--- config.mk ---
export PLATFORM = ihp-sg13g2
export DESIGN_NAME = product_serializer
export DESIGN_NICKNAME = d
export VERILOG_FILES = /design/src/rtl/product_serializer.sv
export SDC_FILE = /design/constraint.sdc
export NUM_CORES = 1
export LEC_CHECK = 0
export ABC_AREA = 1
export CORE_AREA = 18 18 81 84
export DETAILED_ROUTE_END_ITERATION = 16
export DIE_AREA = 0 0 99 102
export DONT_BUFFER_PORTS = 1
export GPL_TIMING_DRIVEN = 0
export PLACE_DENSITY = 0.57
export SLEW_MARGIN = 20
export SYNTH_ARGS = -nofsm -noshare
export SYNTH_HDL_FRONTEND = slang
export SYNTH_SLANG_ARGS = --single-unit
--- constraint.sdc ---
create_clock -name clk -period 1 [get_ports clk]
set_input_delay 0.05 -clock clk [delete_from_list [all_inputs] [get_ports clk]]
set_output_delay 0.05 -clock clk [all_outputs]
set_load 0.01 [all_outputs]
--- src/rtl/product_serializer.sv ---
// product_serializer: captures a parallel word on ld and shifts it out LSB-first over a valid/ready serial handshake
// Ports:
//   clk, rst         clock and synchronous active-high reset
//   ld, din          load strobe and parallel word, accepted only while idle
//   busy             word in flight (from the cycle after load to the last accepted beat)
//   ser_valid        current beat is valid
//   ser_ready        consumer accepts the current beat
//   ser_bit          current serial bit
//   ser_last         final beat of the word
//   done             one-cycle pulse after the final beat is accepted
// Build option: PRODUCT_SERIALIZER_PARITY_EN appends an even-parity beat after the data beats.
module product_serializer #(
    parameter int WIDTH = 8
) (
    input  logic             clk,
    input  logic             rst,
    input  logic             ld,
    input  logic [WIDTH-1:0] din,
    output logic             busy,
    output logic             ser_valid,
    input  logic             ser_ready,
    output logic             ser_bit,
    output logic             ser_last,
    output logic             done
);
`ifdef PRODUCT_SERIALIZER_PARITY_EN
    localparam int BEATS = WIDTH + 1;
`else
    localparam int BEATS = WIDTH;
`endif
    localparam int CW = $clog2(BEATS + 1);
    localparam logic [CW-1:0] LAST = CW'(BEATS - 1);
    typedef enum logic {IDLE, SHIFT} state_t;
    state_t state;
    logic [WIDTH-1:0] shreg;
    logic [CW-1:0] cnt;
`ifdef PRODUCT_SERIALIZER_PARITY_EN
    logic par;
    // the beat after the last data bit carries the parity latched at load
    assign ser_bit = (state == SHIFT) && (cnt == CW'(WIDTH) ? par : shreg[0]);
`else
    assign ser_bit = (state == SHIFT) && shreg[0];
`endif
    assign ser_valid = state == SHIFT;
    assign busy = ser_valid;
    assign ser_last = ser_valid && cnt == LAST;
    always_ff @(posedge clk) begin
        if (rst) begin
            state <= IDLE;
            shreg <= '0;
            cnt <= '0;
            done <= 1'b0;
`ifdef PRODUCT_SERIALIZER_PARITY_EN
            par <= 1'b0;
`endif
        end else if (state == IDLE) begin
            done <= 1'b0;
            if (ld) begin
                state <= SHIFT;
                shreg <= din;
                cnt <= '0;
`ifdef PRODUCT_SERIALIZER_PARITY_EN
                par <= ^din;
`endif
            end
        end else if (ser_ready) begin
            if (cnt == LAST) begin
                state <= IDLE;
                done <= 1'b1;
            end else begin
                shreg <= shreg >> 1;
                cnt <= cnt + 1'b1;
            end
        end
    end
endmodule

--- ihp-sg13g2_excerpts/config.mk ---
# Some lines of ihp-sg13g2/config.mk
# The design's config.mk overrides what is set with ?=.
export DONT_USE_CELLS += \
sg13g2_lgcp_1 \
sg13g2_sighold \
sg13g2_slgcp_1 \
sg13g2_dfrbp_2
export IO_PLACER_V ?= Metal2
export IO_PLACER_H ?= Metal3
export MIN_ROUTING_LAYER    ?= Metal2
export MAX_ROUTING_LAYER    ?= Metal5
--- ihp-sg13g2_excerpts/tech.lef ---
# Some lines of ihp-sg13g2/lef/sg13g2_tech.lef
LAYER Metal2
  TYPE ROUTING ;
  DIRECTION VERTICAL ;
  PITCH 0.48 ;
  WIDTH 0.20 ;
END Metal2
LAYER Metal3
  TYPE ROUTING ;
  DIRECTION HORIZONTAL ;
  PITCH 0.42 ;
  WIDTH 0.20 ;
END Metal3
LAYER Metal4
  TYPE ROUTING ;
  DIRECTION VERTICAL ;
  PITCH 0.48 ;
  WIDTH 0.20 ;
END Metal4
LAYER Metal5
  TYPE ROUTING ;
  DIRECTION HORIZONTAL ;
  PITCH 0.42 ;
  WIDTH 0.20 ;
END Metal5
# Some lines of ihp-sg13g2/lef/sg13g2_stdcell.lef
SITE CoreSite
  CLASS CORE ;
  SIZE 0.48 BY 3.78 ;
END CoreSite
--- ihp-sg13g2_excerpts/setRC.tcl ---
# Some lines of ihp-sg13g2/setRC.tcl
# Resistance in kohm and capacitance in pF, per um of wire. Final timing uses extracted values instead.
set_layer_rc -layer Metal2 -resistance 2.53519E-03 -capacitance 1.69121E-04
set_layer_rc -layer Metal3 -resistance 1.54329E-03 -capacitance 1.82832E-04
set_layer_rc -layer Metal4 -resistance 6.31424E-04 -capacitance 1.66454E-04
set_layer_rc -layer Metal5 -resistance 6.84051E-04 -capacitance 8.57431E-05
set_wire_rc -signal -resistance 2.07259E-03 -capacitance 1.73072E-04
set_wire_rc -clock -resistance 2.48603E-03 -capacitance 1.44812E-04
--- ihp-sg13g2_excerpts/cells.lib ---
/* Excerpt of the cell library that the flow read, with its values unchanged. It holds, for a
   selection of cell families, the type with the most instances after synthesis of the first run. It
   also covers part of the worst setup path after synthesis of the first run. Delay tables are given
   for some arcs of that path, cut to the rows and columns near its slews and loads. The other
   tables are samples, cut to their first index points. Everything else is left out. */
/* ihp-sg13g2/lib/sg13g2_stdcell_typ_1p20V_25C.lib */
library (sg13g2_stdcell_typ_1p20V_25C) {
  delay_model : table_lookup;
  capacitive_load_unit (1,pf);
  leakage_power_unit : "1pW";
  time_unit : "1ns";
  voltage_unit : "1V";
  nom_temperature : 25;
  nom_voltage : 1.2;
  operating_conditions (sg13g2_stdcell_typ_1p20V_25C) {
    process : 1;
    temperature : 25;
    voltage : 1.2;
  }
  lu_table_template (TIMING_DELAY_7x7ds1) {
    variable_1 : input_net_transition;
    variable_2 : total_output_net_capacitance;
  }
  power_lut_template (passive_POWER_7x1ds1) {
    variable_1 : input_transition_time;
  }
  cell (sg13g2_a21oi_1) {
    area : 9.072;
    cell_leakage_power : 114.477;
    pin (Y) {
      direction : "output";
      function : "!((A1*A2)+B1)";
    }
    pin (A1) {
      direction : "input";
      capacitance : 0.00301392;
      rise_capacitance : 0.00298592;
      fall_capacitance : 0.00304192;
    }
    pin (A2) {
      direction : "input";
      capacitance : 0.00304949;
      rise_capacitance : 0.00309582;
      fall_capacitance : 0.00300316;
    }
    pin (B1) {
      direction : "input";
      capacitance : 0.00287829;
      rise_capacitance : 0.0029488;
      fall_capacitance : 0.00280779;
    }
  }
  cell (sg13g2_buf_4) {
    area : 14.5152;
    pin (X) {
      direction : "output";
      function : "A";
      timing () {
        related_pin : "A";
        timing_sense : positive_unate;
        timing_type : combinational;
        cell_rise (TIMING_DELAY_7x7ds1) {
          index_1 ("0.0186, 0.0966");
          index_2 ("0.001, 0.0936, 0.156");
          values ( \
            "0.0708627, 0.146472, 0.190494", \
            "0.112562, 0.189354, 0.233147" \
          );
        }
      }
    }
    pin (A) {
      direction : "input";
      capacitance : 0.00370215;
      rise_capacitance : 0.0038592;
      fall_capacitance : 0.00354511;
    }
  }
  cell (sg13g2_dfrbpq_1) {
    area : 48.9888;
    cell_leakage_power : 510.516;
    pin (Q) {
      direction : "output";
      function : "IQ";
      timing () {
        related_pin : "CLK";
        timing_sense : non_unate;
        timing_type : rising_edge;
        cell_fall (TIMING_DELAY_7x7ds1) {
          index_1 ("0.0186, 0.0966, 0.174");
          index_2 ("0.0234, 0.039");
          values ( \
            "0.209118, 0.243731", \
            "0.246853, 0.281603", \
            "0.272107, 0.306819" \
          );
        }
      }
    }
    pin (CLK) {
      direction : "input";
      capacitance : 0.00276968;
      rise_capacitance : 0.00296935;
      fall_capacitance : 0.00253673;
      internal_power () {
        rise_power (passive_POWER_7x1ds1) {
          index_1 ("0.0186, 0.0966, 0.174");
          values ( \
            "0.0110468, 0.0106605, 0.0106869" \
          );
        }
      }
    }
    pin (D) {
      direction : "input";
      capacitance : 0.00141962;
      rise_capacitance : 0.00140953;
      fall_capacitance : 0.00142972;
    }
    pin (RESET_B) {
      direction : "input";
      capacitance : 0.00508666;
      rise_capacitance : 0.00509659;
      fall_capacitance : 0.00507838;
    }
    ff (IQ,IQN) {
      clear : "RESET_B'";
      clocked_on : "CLK";
      next_state : "D";
    }
  }
  cell (sg13g2_inv_2) {
    area : 7.2576;
    pin (Y) {
      direction : "output";
      function : "!(A)";
      timing () {
        related_pin : "A";
        timing_sense : negative_unate;
        timing_type : combinational;
        cell_rise (TIMING_DELAY_7x7ds1) {
          index_1 ("0.0186, 0.0966, 0.174");
          index_2 ("0.001, 0.0468");
          values ( \
            "0.0178818, 0.0843021", \
            "0.0336635, 0.126716", \
            "0.0413265, 0.160105" \
          );
        }
      }
    }
    pin (A) {
      direction : "input";
      capacitance : 0.00567488;
      rise_capacitance : 0.0057764;
      fall_capacitance : 0.00557335;
    }
  }
  cell (sg13g2_nand2_1) {
    area : 7.2576;
    pin (Y) {
      direction : "output";
      function : "!(A*B)";
      timing () {
        related_pin : "A";
        timing_sense : negative_unate;
        timing_type : combinational;
        cell_fall (TIMING_DELAY_7x7ds1) {
          index_1 ("0.0186, 0.0966, 0.174");
          index_2 ("0.001, 0.0234");
          values ( \
            "0.0301493, 0.124142", \
            "0.0529312, 0.165599", \
            "0.0657727, 0.201198" \
          );
        }
      }
    }
    pin (A) {
      direction : "input";
      capacitance : 0.00288593;
      rise_capacitance : 0.00292764;
      fall_capacitance : 0.00284422;
    }
    pin (B) {
      direction : "input";
      capacitance : 0.00297812;
      rise_capacitance : 0.00309603;
      fall_capacitance : 0.0028602;
    }
  }
  cell (sg13g2_nand2_2) {
    area : 10.8864;
    cell_leakage_power : 160.595;
    pin (Y) {
      direction : "output";
      function : "!(A*B)";
      timing () {
        related_pin : "B";
        timing_sense : negative_unate;
        timing_type : combinational;
        cell_rise (TIMING_DELAY_7x7ds1) {
          index_1 ("0.0186, 0.0966");
          index_2 ("0.001, 0.0468");
          values ( \
            "0.0246127, 0.0903247", \
            "0.0487727, 0.133504" \
          );
        }
      }
    }
    pin (A) {
      direction : "input";
      capacitance : 0.00559162;
      rise_capacitance : 0.00568422;
      fall_capacitance : 0.00549903;
    }
    pin (B) {
      direction : "input";
      capacitance : 0.00571313;
      rise_capacitance : 0.00595231;
      fall_capacitance : 0.00547395;
    }
  }
  cell (sg13g2_nor2_2) {
    area : 10.8864;
    cell_leakage_power : 165.861;
    pin (Y) {
      direction : "output";
      function : "!(A+B)";
      timing () {
        related_pin : "A";
        timing_sense : negative_unate;
        timing_type : combinational;
        cell_rise (TIMING_DELAY_7x7ds1) {
          index_1 ("0.0186, 0.0966, 0.174");
          index_2 ("0.001, 0.0234");
          values ( \
            "0.0393946, 0.106203", \
            "0.0627281, 0.136898", \
            "0.0745904, 0.16073" \
          );
        }
      }
      timing () {
        related_pin : "B";
        timing_sense : negative_unate;
        timing_type : combinational;
        cell_fall (TIMING_DELAY_7x7ds1) {
          index_1 ("0.0186, 0.0966");
          index_2 ("0.001, 0.0234");
          values ( \
            "0.0197571, 0.0476104", \
            "0.0386333, 0.0870498" \
          );
        }
      }
    }
    pin (A) {
      direction : "input";
      capacitance : 0.00580332;
      rise_capacitance : 0.0057576;
      fall_capacitance : 0.00584904;
    }
    pin (B) {
      direction : "input";
      capacitance : 0.00560432;
      rise_capacitance : 0.00575112;
      fall_capacitance : 0.00545751;
    }
  }
}
# Use of the excerpt's cells after synthesis of the first run
# synth_cell_usage
lib_cell	count	area_um2
nand2_2	20	217.7
nor2_2	16	174.2
dfrbpq_1	14	685.8
a21oi_1	13	117.9
nand2_1	10	72.6
buf_4	1	14.5
inv_2	1	7.3
types not in the excerpt (10)	30	268.5
all cells	105	1558.6

# Slew, load and delay along the worst setup path after synthesis of the first run
# No wires, ideal clock.
# synth_path_start
kind	reg-to-reg
launch_clk_at_ns	0.0000
# synth_arcs
lib_cell	arc	edge_in_out	input_transition_ns	output_load_pF	arc_delay_ns
dfrbpq_1	CLK->Q	rise->fall	0.0000	0.0235	0.2003
buf_8	A->X	fall->fall	0.0790	0.0307	0.1024
inv_2	A->Y	fall->rise	0.0289	0.0118	0.0365
nand2_1	A->Y	rise->fall	0.0331	0.0142	0.0918
nand2_2	B->Y	fall->rise	0.0921	0.0126	0.0685
buf_4	A->X	rise->rise	0.0519	0.0521	0.1306
nor2_2	B->Y	rise->fall	0.0684	0.0058	0.0407
nor2_2	A->Y	fall->rise	0.0260	0.0014	0.0428
# synth_path_end
t_arrival_ns	0.7137
required_ns	0.8808
slack_ns	0.1670

==> metrics.md, run 1 <==
| Metric | Value |
|---|---|
| Worst Hold Class | input port to flop |
| Top sig layer | Metal4 |
| Vias | about 690 |
| Detailed Route Iter0 Violations | 24 |
| WL final | ~2.7 mm |
| Leak | 140 nW |
| Wire length on Metal2 | 1.61 mm |
| Final setup viols | 0 |
| Fin Setup TNS | 0 ps |
| Predominant post-synthesis flop cell | dfrbpq_1 |
| Share of cells above drive strength 1 | 0.400 |
| Layout area overhead | 26.5% |
| Worst Max-Slew Pin Slew | about 120 ps |
| CTS root buf | buf_2 |
| Antenna viol nets, final | 0 |
| Die Wd | just under 100 um |
| TritonCTS clock tree | built |
| Filler cell count in the final layout | around 240 |
| Sequential share of the synthesized area | 0.440 |
| Slew HR | 0.951 |
| Average wire per standard cell | just under 20 um |
| Hold WS | ~35 ps |
| Synth top cells by count | nand2_2, nor2_2, dfrbpq_1, a21oi_1, nand2_1 |
| Outcome | finished, final reports clean |
| Pins Over Slew Limit | 0 |
| Arrival time at the worst endpoint | approximately 1000 ps |
| Routed wl Metal4 | 17 um |
| Worst slack at placement | -398 ps |
| Post-Syn Area | about 1600 um2 |
| CTS Buffer Depth | 2 |
| Inserted Clock Buffers | 3 |
| CTS H-tree lvls | 1 |
| Largest net degree at the start of global routing | 9 |
| Die area | 10100 um2 |
| Netlist cell types | 17 |
| Die H | about 100 um |
| Io pins | 17 |
| Clock Skew | about 2.7 ps |
| Clock transition at path regs | about 80 ps |
| Well Taps | 0 |
| Area leader, netlist | dfrbpq_1 |
| Count leader, synth | nand2_2 |
| Post-synth top area share | 0.440 |
| Post-synthesis area per instance | 14.8 um2 |
| Crit Path Max Fanout | 8 |
| Vias in the first global route | slightly below 700 |
| Max-Cap Viols | 0 |
| CP startpoint kind | flop |
| P per Cell Area | 623 nW/um2 |
| Crit path required time | ~1100 ps |
| Total track usage | 0.0387 |
| Gp weighted congestion | approximately 0.46 |
| First-pass GRT wire length | between 4 and 5 mm |
| Syn Inst Count | 105 |
| Antenna Cells | 0 |
| Hold Fails Final Rpt | 0 |
| # nets final | 154 |
| Synth area leaders | dfrbpq_1, nand2_2, nor2_2 |
| Hpwl dp | roughly 2 mm |
| # port buffers | 0 |
| Vias per cell | between 4 and 5 |
| CTS sink count | 14 |
| CP Capture Type | flop |
| Flops & latches, synth | 14 |
| Post-layout util | 0.492 |
| Drt pass-1 iters | 4 |
| Max Freq | around 1000 MHz |
| Final Power | 0.00123 W |
| Initial antenna violation count | 0 |
| Minimum clock period | 969 ps |
| CORE AREA | 4010 um2 |
| Final worst setup slack | 31.1 ps |
| Synth Warn # | 1 |
| Crit share post-route | 0.969 |
| Max-fanout violation count | 0 |
| DRC | 0 |
| GRT overflow | 0 |
| WS Path Type | flop to flop |
| WL Metal3 | roughly 1.1 mm |
| Initial Utilization | 0.389 |
| Clock Latency Late Sink | between 150 and 200 ps |
| Cell Rows | 17 |
| Peak supply drop | 0.00480 V |
registers in the layout (all words and copies together) (netlist names):
| name | count |
|---|---|
| shreg | 8 |
| cnt | 4 |
| busy | 1 |
| done | 1 |
cells by family after synthesis:
family	after synthesis	share of synthesized area
simple gates	64	0.400
other cells	1	0.00466
buf+inv	13	0.0792
flops	14	0.440
compound gates	13	0.0757
path summary, 6_finish.rpt:
kind | from | to | slack, ps | cells after the start
min | din[7] | shreg[7] | 40 | 4
min reg2reg | cnt[3] | cnt[3] | 290 | 2
max | cnt[0] | shreg[5] | 30 | 10
max reg2reg | cnt[0] | shreg[5] | 30 | 10
per-stage QoR:
step	cell area, um2	std cells
2_1_floorplan	1650	118
3_3_place_gp	1650	118
3_5_place_dp	1690	123
4_1_cts	1840	130
5_1_grt	1970	140
6_report	1970	140
power by group:
part           total (W)  switching, W  internal, W
registers       0.000813     0.0000169     0.000796
logic           0.000239      0.000116     0.000123
clock network   0.000177      0.000116    0.0000608
area by class of cell:
cell class,count,area (um2),area share
sequential,14,693,0.351
buffer,6,85.3,0.0432
inverter,7,52.6,0.0267
clock buffer,3,27.2,0.0138
multi-input combinational,77,746,0.378
tie,14,102,0.0515
timing repair buffer,19,267,0.135
placed cells by master (no fill, tap or decap):
cell,synthesis,final
buf_4,1,1
dlygate4sd3_1,0,2
nor2b_1,7,7
nor2_2,16,16
buf_8,2,4
inv_2,1,1
buf_2,0,5
nor2b_2,1,1
buf_1,3,14
nand2b_1,2,2
nand2_2,20,21
nor2_1,4,4
dfrbpq_2,0,4
inv_8,0,1
nand3_1,3,3
a21oi_1,13,13
dfrbpq_1,14,10
nand2_1,10,9
inv_1,6,5
tiehi,1,14
nor3_1,1,1
buf_16,0,2
metal layers:
layer / up-vias / global-route usage
Metal5: - / 0
Metal4: 0 / 0
Metal3: 4 / 0.0543
Metal2: 291 / 0.106
Metal1: 392 / -
critical path, cell delays in order, from the launching register on:
cell and delay (ps):
dfrbpq_2 220, nand2_2 60, nor2b_2 80, nand2_2 80, nand2_2 50, nand2_2 70, buf_8 90, buf_16 80
nand2_2 30, nand2_2 50, nor2_2 50
timing repair:
item | in CTS | in global routing
setup endpoints to repair | 15 | 13
endpoints found under the hold margin | 5 | 0
hold buffers | 2 | 0
gates resized for setup | 16 | 8
cloned | 0 | 0
setup buffers | 2 | 10
pin swaps | 1 | 5
(Power assumes the default switching activity.)
==> run 2, diff against run 1 <==
==> constraint.sdc (replaced) <==
create_clock -name clk -period 1 [get_ports clk]
set_input_delay 0.05 -clock clk [delete_from_list [all_inputs] [get_ports clk]]
set_output_delay 0.05 -clock clk [all_outputs]
set_load 0.05 [all_outputs]
==> run 2 against run 1 <==
Compared with the run above:
- the flow now finishes with violations (negative setup slack)
- critical path depth is the same
- design area grew 1.5%
- setup slack lost 58 ps
- routed wire length grew 0.97%
- flip-flop and latch count is the same
- register-to-register slack lost 60 ps
- sequential share of layout area shrank 0.69 points
- cell count shrank 2.9%
- maximum frequency shrank 5.7%
- die area is the same
- clock power is essentially flat
- largest power group unchanged
==> metrics.md, run 2 (synthesis gave the netlist of run 1 again) <==
| Metric | Value |
|---|---|
| Outcome | finished with violations (was finished, final reports clean) |
| Failing checks | negative setup slack |
| Arrival time at the worst endpoint | 1100 ps (was 1040 ps) |
| Crit-path most repeated cell | nand2_2 (unchanged) |
| CP startpoint kind | flop (unchanged) |
| Filler cell count in the final layout | 242 (was 238) |
| Vias | 674 (was 687) |
| # nets final | 150 (was 154) |
| # port buffers | 0 (unchanged) |
| Cell family with most CP delay | buffers and inverters (was simple AND/OR/NAND/NOR gates) |
| Slowest stage cell, crit path | dfrbpq_2 (unchanged) |
| RSZ-0062 raised after global routing | true |
| Die Wd | 99 um (unchanged) |
| R2R Path End | shreg[1] (was shreg[5]) |
| Hold Crit Start | din[7] (unchanged) |
| Reg-to-reg slack, setup | -30 ps (was 30 ps) |
| Critical path cell sequence | buf_8 -> buf_16 -> inv_8 -> nand2_2 -> nand2_2 -> buf_8 -> buf_2 -> nand2_2 -> nand2_2 -> nor2_2 (was nand2_2 -> nor2b_2 -> nand2_2 -> nand2_2 -> nand2_2 -> buf_8 -> buf_16 -> nand2_2 -> nand2_2 -> nor2_2) |
| Final setup viols | 9 (was 0) |
| Worst Hold Class | input port to flop (unchanged) |
| Vias per cell | 4.96 (was 4.91) |
| Buf/Inv on CP | 5 (was 2) |
| Clock Skew | 2.46 ps (was 2.71 ps) |
| Post-layout util | 0.499 (was 0.492) |
| Antenna Cells | 0 (unchanged) |
| Final Power | 0.00126 W (was 0.00123 W) |
| Most frequent cells in the layout | nand2_2, nor2_2, tiehi (was nand2_2, nor2_2, buf_1, tiehi, a21oi_1) |
| Initial Utilization | 0.389 (unchanged) |
| Worst slack at placement | -535 ps (was -398 ps) |
| Fin Setup TNS | -168 ps (was 0 ps) |
| Minimum clock period | 1030 ps (was 969 ps) |
| CP Capture Type | flop (unchanged) |
| Hold EP | shreg[7] (unchanged) |
| WL Metal3 | 1.08 mm (was 1.07 mm) |
| Well Taps | 0 (unchanged) |
| CTS H-tree lvls | 1 (unchanged) |
| Worst r2r path cells | 10 (unchanged) |
| Hold Fails Final Rpt | 0 (unchanged) |
| GRT overflow | 0 (unchanged) |
| Vias in the first global route | 704 (was 689) |
| Peak supply drop | 0.00465 V (was 0.00480 V) |
| Crit Path Max Fanout | 4 (was 8) |
| Leak | 138 nW (was 140 nW) |
| CORE AREA | 4010 um2 (unchanged) |
| Pins Over Slew Limit | 0 (unchanged) |
| Layout area overhead | 28.4% (was 26.5%) |
| Max-fanout violation count | 0 (unchanged) |
| CTS Buffer Depth | 2 (unchanged) |
| Gp weighted congestion | 0.455 (unchanged) |
| Final worst setup slack | -27.2 ps (was 31.1 ps) |
| Antenna viol nets, final | 0 (unchanged) |
| Clock transition at path regs | 80 ps (about the same) |
| Clock Latency Late Sink | 180 ps (about the same) |
| Total track usage | 0.0408 (was 0.0387) |
| Fin area | 2000 um2 (was 1970 um2) |
| Average wire per standard cell | 20.0 um (was 19.2 um) |
| Dpl cell area | 1690 um2 (unchanged) |
| R2R Path Start | busy (was cnt[0]) |
| Crit path required time | 1070 ps (about the same) |
| TritonCTS clock tree | built (unchanged) |
| Regs by FF count | shreg (8), cnt (4) (unchanged) |
| Worst Max-Slew Pin Slew | 233 ps (was 123 ps) |
| Commonest non-fill, non-tap cell in the layout | nand2_2 (unchanged) |
| Cell Rows | 17 (unchanged) |
| Io pins | 17 (unchanged) |
| WL final | 2.72 mm (was 2.69 mm) |
| Wire length on Metal2 | 1.62 mm (was 1.61 mm) |
| Inserted Clock Buffers | 3 (unchanged) |
| Hpwl dp | 1.98 mm (unchanged) |
| Max FFs per register | 8 (unchanged) |
| Die H | 102 um (unchanged) |
| Routed wl Metal4 | 24 um (was 17 um) |
| CP max stage delay | 300 ps (was 220 ps) |
| Crit share post-route | 1.03 (was 0.969) |
| Die area | 10100 um2 (unchanged) |
| P per Cell Area | 630 nW/um2 (was 623 nW/um2) |
| First-pass GRT wire length | 4.36 mm (was 4.18 mm) |
| Max-Cap Viols | 0 (unchanged) |
| WS Path Type | flop to flop (unchanged) |
| Largest net degree at the start of global routing | 9 (unchanged) |
| Max Freq | 973 MHz (was 1030 MHz) |
| Initial antenna violation count | 0 (unchanged) |
| Drt pass-1 iters | 4 (unchanged) |
| CTS root buf | buf_2 (unchanged) |
| Largest register by flop count | shreg (unchanged) |
| CTS sink count | 14 (unchanged) |
| Detailed Route Iter0 Violations | 37 (was 24) |
| Slew HR | 0.907 (was 0.951) |
| Hold depth | 4 (unchanged) |
| DRC | 0 (unchanged) |
| Share of cells above drive strength 1 | 0.434 (was 0.400) |
run 2: layout make-up:
| class | count | area [um2] | share of cell area |
|---|---|---|---|
| Clock buffer | 3 | 27.2 | 0.0136 |
| Multi-Input combinational cell | 77 | 758 | 0.379 |
| Buffer | 6 | 99.8 | 0.0499 |
| Tie cell | 14 | 102 | 0.0508 |
| Sequential cell | 14 | 689 | 0.345 |
| Timing Repair Buffer | 15 | 269 | 0.134 |
| Inverter | 7 | 56.2 | 0.0281 |
run 2: power breakdown:
part           total, W  switching, W  internal [W]
clock          0.000180      0.000119     0.0000609
sequential     0.000818     0.0000230      0.000795
combinational  0.000263      0.000127      0.000136
total           0.00126      0.000268      0.000992
run 2: how the worst max path moves through the flow:
stage | startpoint | end | slack [ps] | depth (start not counted)
after floorplan | busy | shreg[0] | 10 | 8
after global placement | busy | shreg[5] | -120 | 6
after detailed placement | busy | shreg[5] | -540 | 10
after CTS | busy | ser_bit | -40 | 6
after global routing | busy | shreg[5] | -100 | 10
final | busy | shreg[1] | -30 | 10
run 2: stage by stage:
| step | std cells | hold slack [ps] |
|---|---|---|
| global placement | 118 | 106 |
| global route | 136 | 31.1 |
| detailed placement | 123 | 107 |
| finish | 136 | 36.4 |
| floorplan | 118 | 103 |
| CTS | 135 | 30.7 |
run 2: layer usage:
layer | vias to the layer above | global-route usage | share of wire
Metal1 | 381 | - | -
Metal5 | - | 0 | 0
Metal4 | 0 | 0 | 0.0088
Metal3 | 6 | 0.0565 | 0.40
Metal2 | 287 | 0.112 | 0.60
run 2: what timing repair did:
item                       4_1_cts  5_1_grt
setup buffers                    7        1
pin swaps                        3        2
hold endpoints to repair         5        0
setup endpoints to repair       16       15
hold buffers                     2        0
cloned                           0        0
resized for setup               24        5
run 2: worst reg2reg max path, stage by stage, from the launching register on:
cell and delay [ps]:
dfrbpq_2 300, buf_8 120, buf_16 70, inv_8 20, nand2_2 40, nand2_2 80
buf_8 90, buf_2 80, nand2_2 30, nand2_2 50, nor2_2 40
==> run 3, diff against run 2 <==
--- a/config.mk
+++ b/config.mk
@@ -11,7 +11,8 @@
 export DIE_AREA = 0 0 99 102
 export DONT_BUFFER_PORTS = 1
 export GPL_TIMING_DRIVEN = 0
-export PLACE_DENSITY = 0.57
+export PLACE_DENSITY = 0.62
+export REMOVE_ABC_BUFFERS = 1
 export SLEW_MARGIN = 20
 export SYNTH_ARGS = -nofsm -noshare
 export SYNTH_HDL_FRONTEND = slang
==> run 3 against run 2 <==
Compared with the run above:
- the run still ends with negative setup slack unresolved
- non-clock buffer count is 4 lower
- sequential share of layout area is 1.0 points higher
- clock-buffer cell count stayed put
- first-iteration DRC count is 5.4% lower
- largest power group unchanged
- highest routed layer unchanged
==> metrics.md, run 3 (synthesis gave the netlist of run 1 again) <==
| Metric | Value |
|---|---|
| Total track usage | 0.0395 (was 0.0408) |
| Antenna Cells | 0 (unchanged) |
| DRC | 0 (unchanged) |
| Slowest stage cell, crit path | dfrbpq_2 (unchanged) |
| CTS H-tree lvls | 1 (unchanged) |
| Fin Setup TNS | -379 ps (was -168 ps) |
| TritonCTS clock tree | built (unchanged) |
| Worst slack at placement | -875 ps (was -535 ps) |
| Peak supply drop | 0.00485 V (was 0.00465 V) |
| Cell Rows | 17 (unchanged) |
| Cell family with most CP delay | buffers and inverters (unchanged) |
| Initial Utilization | 0.389 (unchanged) |
| Crit share post-route | 1.04 (was 1.03) |
| Die Wd | 99 um (unchanged) |
| CP max stage delay | 220 ps (was 300 ps) |
| Regs by FF count | shreg (8), cnt (4) (unchanged) |
| CTS root buf | buf_2 (unchanged) |
| Antenna viol nets, final | 0 (unchanged) |
| Net Switching | 0.000255 W (was 0.000268 W) |
| Critical path cell sequence | buf_16 -> buf_16 -> buf_16 -> nand2_2 -> inv_2 -> nand2_2 -> nand2_2 -> buf_8 -> nand2_2 -> nand2_2 -> nor2_2 (was buf_8 -> buf_16 -> inv_8 -> nand2_2 -> nand2_2 -> buf_8 -> buf_2 -> nand2_2 -> nand2_2 -> nor2_2) |
| Drt pass-1 iters | 4 (unchanged) |
| Max-fanout violation count | 0 (unchanged) |
| Die area | 10100 um2 (unchanged) |
| Buf/Inv on CP | 5 (unchanged) |
| Vias | 692 (was 674) |
| Io pins | 17 (unchanged) |
| Well Taps | 0 (unchanged) |
| Leak | 142 nW (was 138 nW) |
| Layout area overhead | 24.8% (was 28.4%) |
| Clock transition at path regs | 80 ps (about the same) |
| GRT overflow | 0 (unchanged) |
| CTS sink count | 14 (unchanged) |
| Initial antenna violation count | 0 (unchanged) |
| P per Cell Area | 633 nW/um2 (was 630 nW/um2) |
| Hold Fails Final Rpt | 0 (unchanged) |
| Vias in the first global route | 724 (was 704) |
| Average wire per standard cell | 19.7 um (was 20.0 um) |
| Inserted Clock Buffers | 3 (unchanged) |
| Max Freq | 958 MHz (was 973 MHz) |
| Worst Hold Class | input port to flop (unchanged) |
| Gp weighted congestion | 0.455 (about the same) |
| # nets final | 146 (was 150) |
| Filler cell count in the final layout | 240 (was 242) |
| Routed wl Metal4 | 82 um (was 24 um) |
| Arrival time at the worst endpoint | 1110 ps (was 1100 ps) |
| Switching part of the total | 0.207 (was 0.213) |
| Largest register by flop count | shreg (unchanged) |
| CTS Buffer Depth | 2 (unchanged) |
| Commonest non-fill, non-tap cell in the layout | nand2_2 (unchanged) |
| WS Path Type | flop to flop (unchanged) |
| Worst Max-Slew Pin Slew | 231 ps (was 233 ps) |
| Int Pwr | 0.000976 W (was 0.000992 W) |
| Crit-path most repeated cell | nand2_2 (unchanged) |
| Minimum clock period | 1040 ps (was 1030 ps) |
| Clock Skew | 1.60 ps (was 2.46 ps) |
| Failing checks | negative setup slack (unchanged) |
| WL final | 2.60 mm (was 2.72 mm) |
| WL Metal3 | 1.02 mm (was 1.08 mm) |
| Slew HR | 0.908 (was 0.907) |
| Hpwl dp | 1.81 mm (was 1.98 mm) |
| Most frequent cells in the layout | nand2_2, nor2_2, tiehi (unchanged) |
| Share of cells above drive strength 1 | 0.455 (was 0.434) |
| Crit Path Max Fanout | 8 (was 4) |
| Die H | 102 um (unchanged) |
| Crit path required time | 1070 ps (about the same) |
| Pins Over Slew Limit | 0 (unchanged) |
| CP startpoint kind | flop (unchanged) |
| CP Capture Type | flop (unchanged) |
| Final worst setup slack | -44.3 ps (was -27.2 ps) |
| Detailed Route Iter0 Violations | 35 (was 37) |
| Clock Latency Late Sink | 180 ps (about the same) |
| # port buffers | 0 (unchanged) |
| Outcome | finished with violations (unchanged) |
| CORE AREA | 4010 um2 (unchanged) |
| Largest net degree at the start of global routing | 9 (unchanged) |
| Clk pwr share | 0.141 (was 0.143) |
| Max FFs per register | 8 (unchanged) |
| Post-layout util | 0.485 (was 0.499) |
| RSZ-0062 raised after global routing | true (unchanged) |
| Wire length on Metal2 | 1.50 mm (was 1.62 mm) |
| Vias per cell | 5.24 (was 4.96) |
| Power share of the combinational group | 0.199 (was 0.209) |
| First-pass GRT wire length | 4.26 mm (was 4.36 mm) |
| Max-Cap Viols | 0 (unchanged) |
| Final setup viols | 11 (was 9) |
| Sequential share of power | 0.660 (was 0.649) |
-- run 3: worst min-delay path, cell delays in order --
cell and delay [ps]:
nand2_1 40, nand2_2 50, nand2_2 30, nor2_2 20
-- run 3: through the flow --
stage / hold slack [ps] / power (W) / instances / cell area [um2]
final: 37.4 / 0.00123 / 132 / 1950
after CTS: 30.0 / 0.00123 / 131 / 1890
after floorplan: 103 / 0.000959 / 112 / 1570
after global placement: 105 / 0.000982 / 112 / 1570
after global routing: 28.4 / 0.00129 / 132 / 1950
after detailed placement: 107 / 0.000992 / 120 / 1630
-- run 3: power by group through the flow --
stage	clock (W)	sequential [W]	combinational [W]
6_report	0.000173	0.000813	0.000245
5_1_grt	0.000210	0.000812	0.000268
4_1_cts	0.000188	0.000809	0.000234
3_5_place_dp	0	0.000826	0.000166
3_3_place_gp	0	0.000848	0.000133
2_1_floorplan	0	0.000841	0.000118
-- run 3: per-layer routing --
metal | track usage | up-vias | share of wire
Metal1 | - | 379 | -
Metal3 | 0.0572 | 18 | 0.39
Metal2 | 0.106 | 295 | 0.58
Metal5 | 0 | - | 0
Metal4 | 0 | 0 | 0.032
-- run 3: worst paths after layout --
kind	startpoint	end	slack [ps]	depth (start not counted)
max	busy	shreg[6]	-40	11
min	din[7]	shreg[7]	40	4
max reg2reg	busy	shreg[6]	-40	11
min reg2reg	cnt[3]	cnt[3]	290	2
-- run 3: area by class of cell --
type                            instances  area, um2  area share
Multi-Input combinational cell         77        777       0.399
Sequential cell                        14        689       0.354
Timing Repair Buffer                   17        308       0.159
Tie cell                               14        102      0.0522
Inverter                                7       41.7      0.0215
Clock buffer                            3       27.2      0.0140
-- run 3: timing repair --
| action | in CTS | in global routing |
|---|---|---|
| endpoints found under the hold margin | 4 | 0 |
| endpoints found under the setup margin | 16 | 13 |
| setup buffers | 8 | 1 |
| pin swaps | 5 | 5 |
| resized for setup | 24 | 8 |
| hold buffers | 2 | 0 |
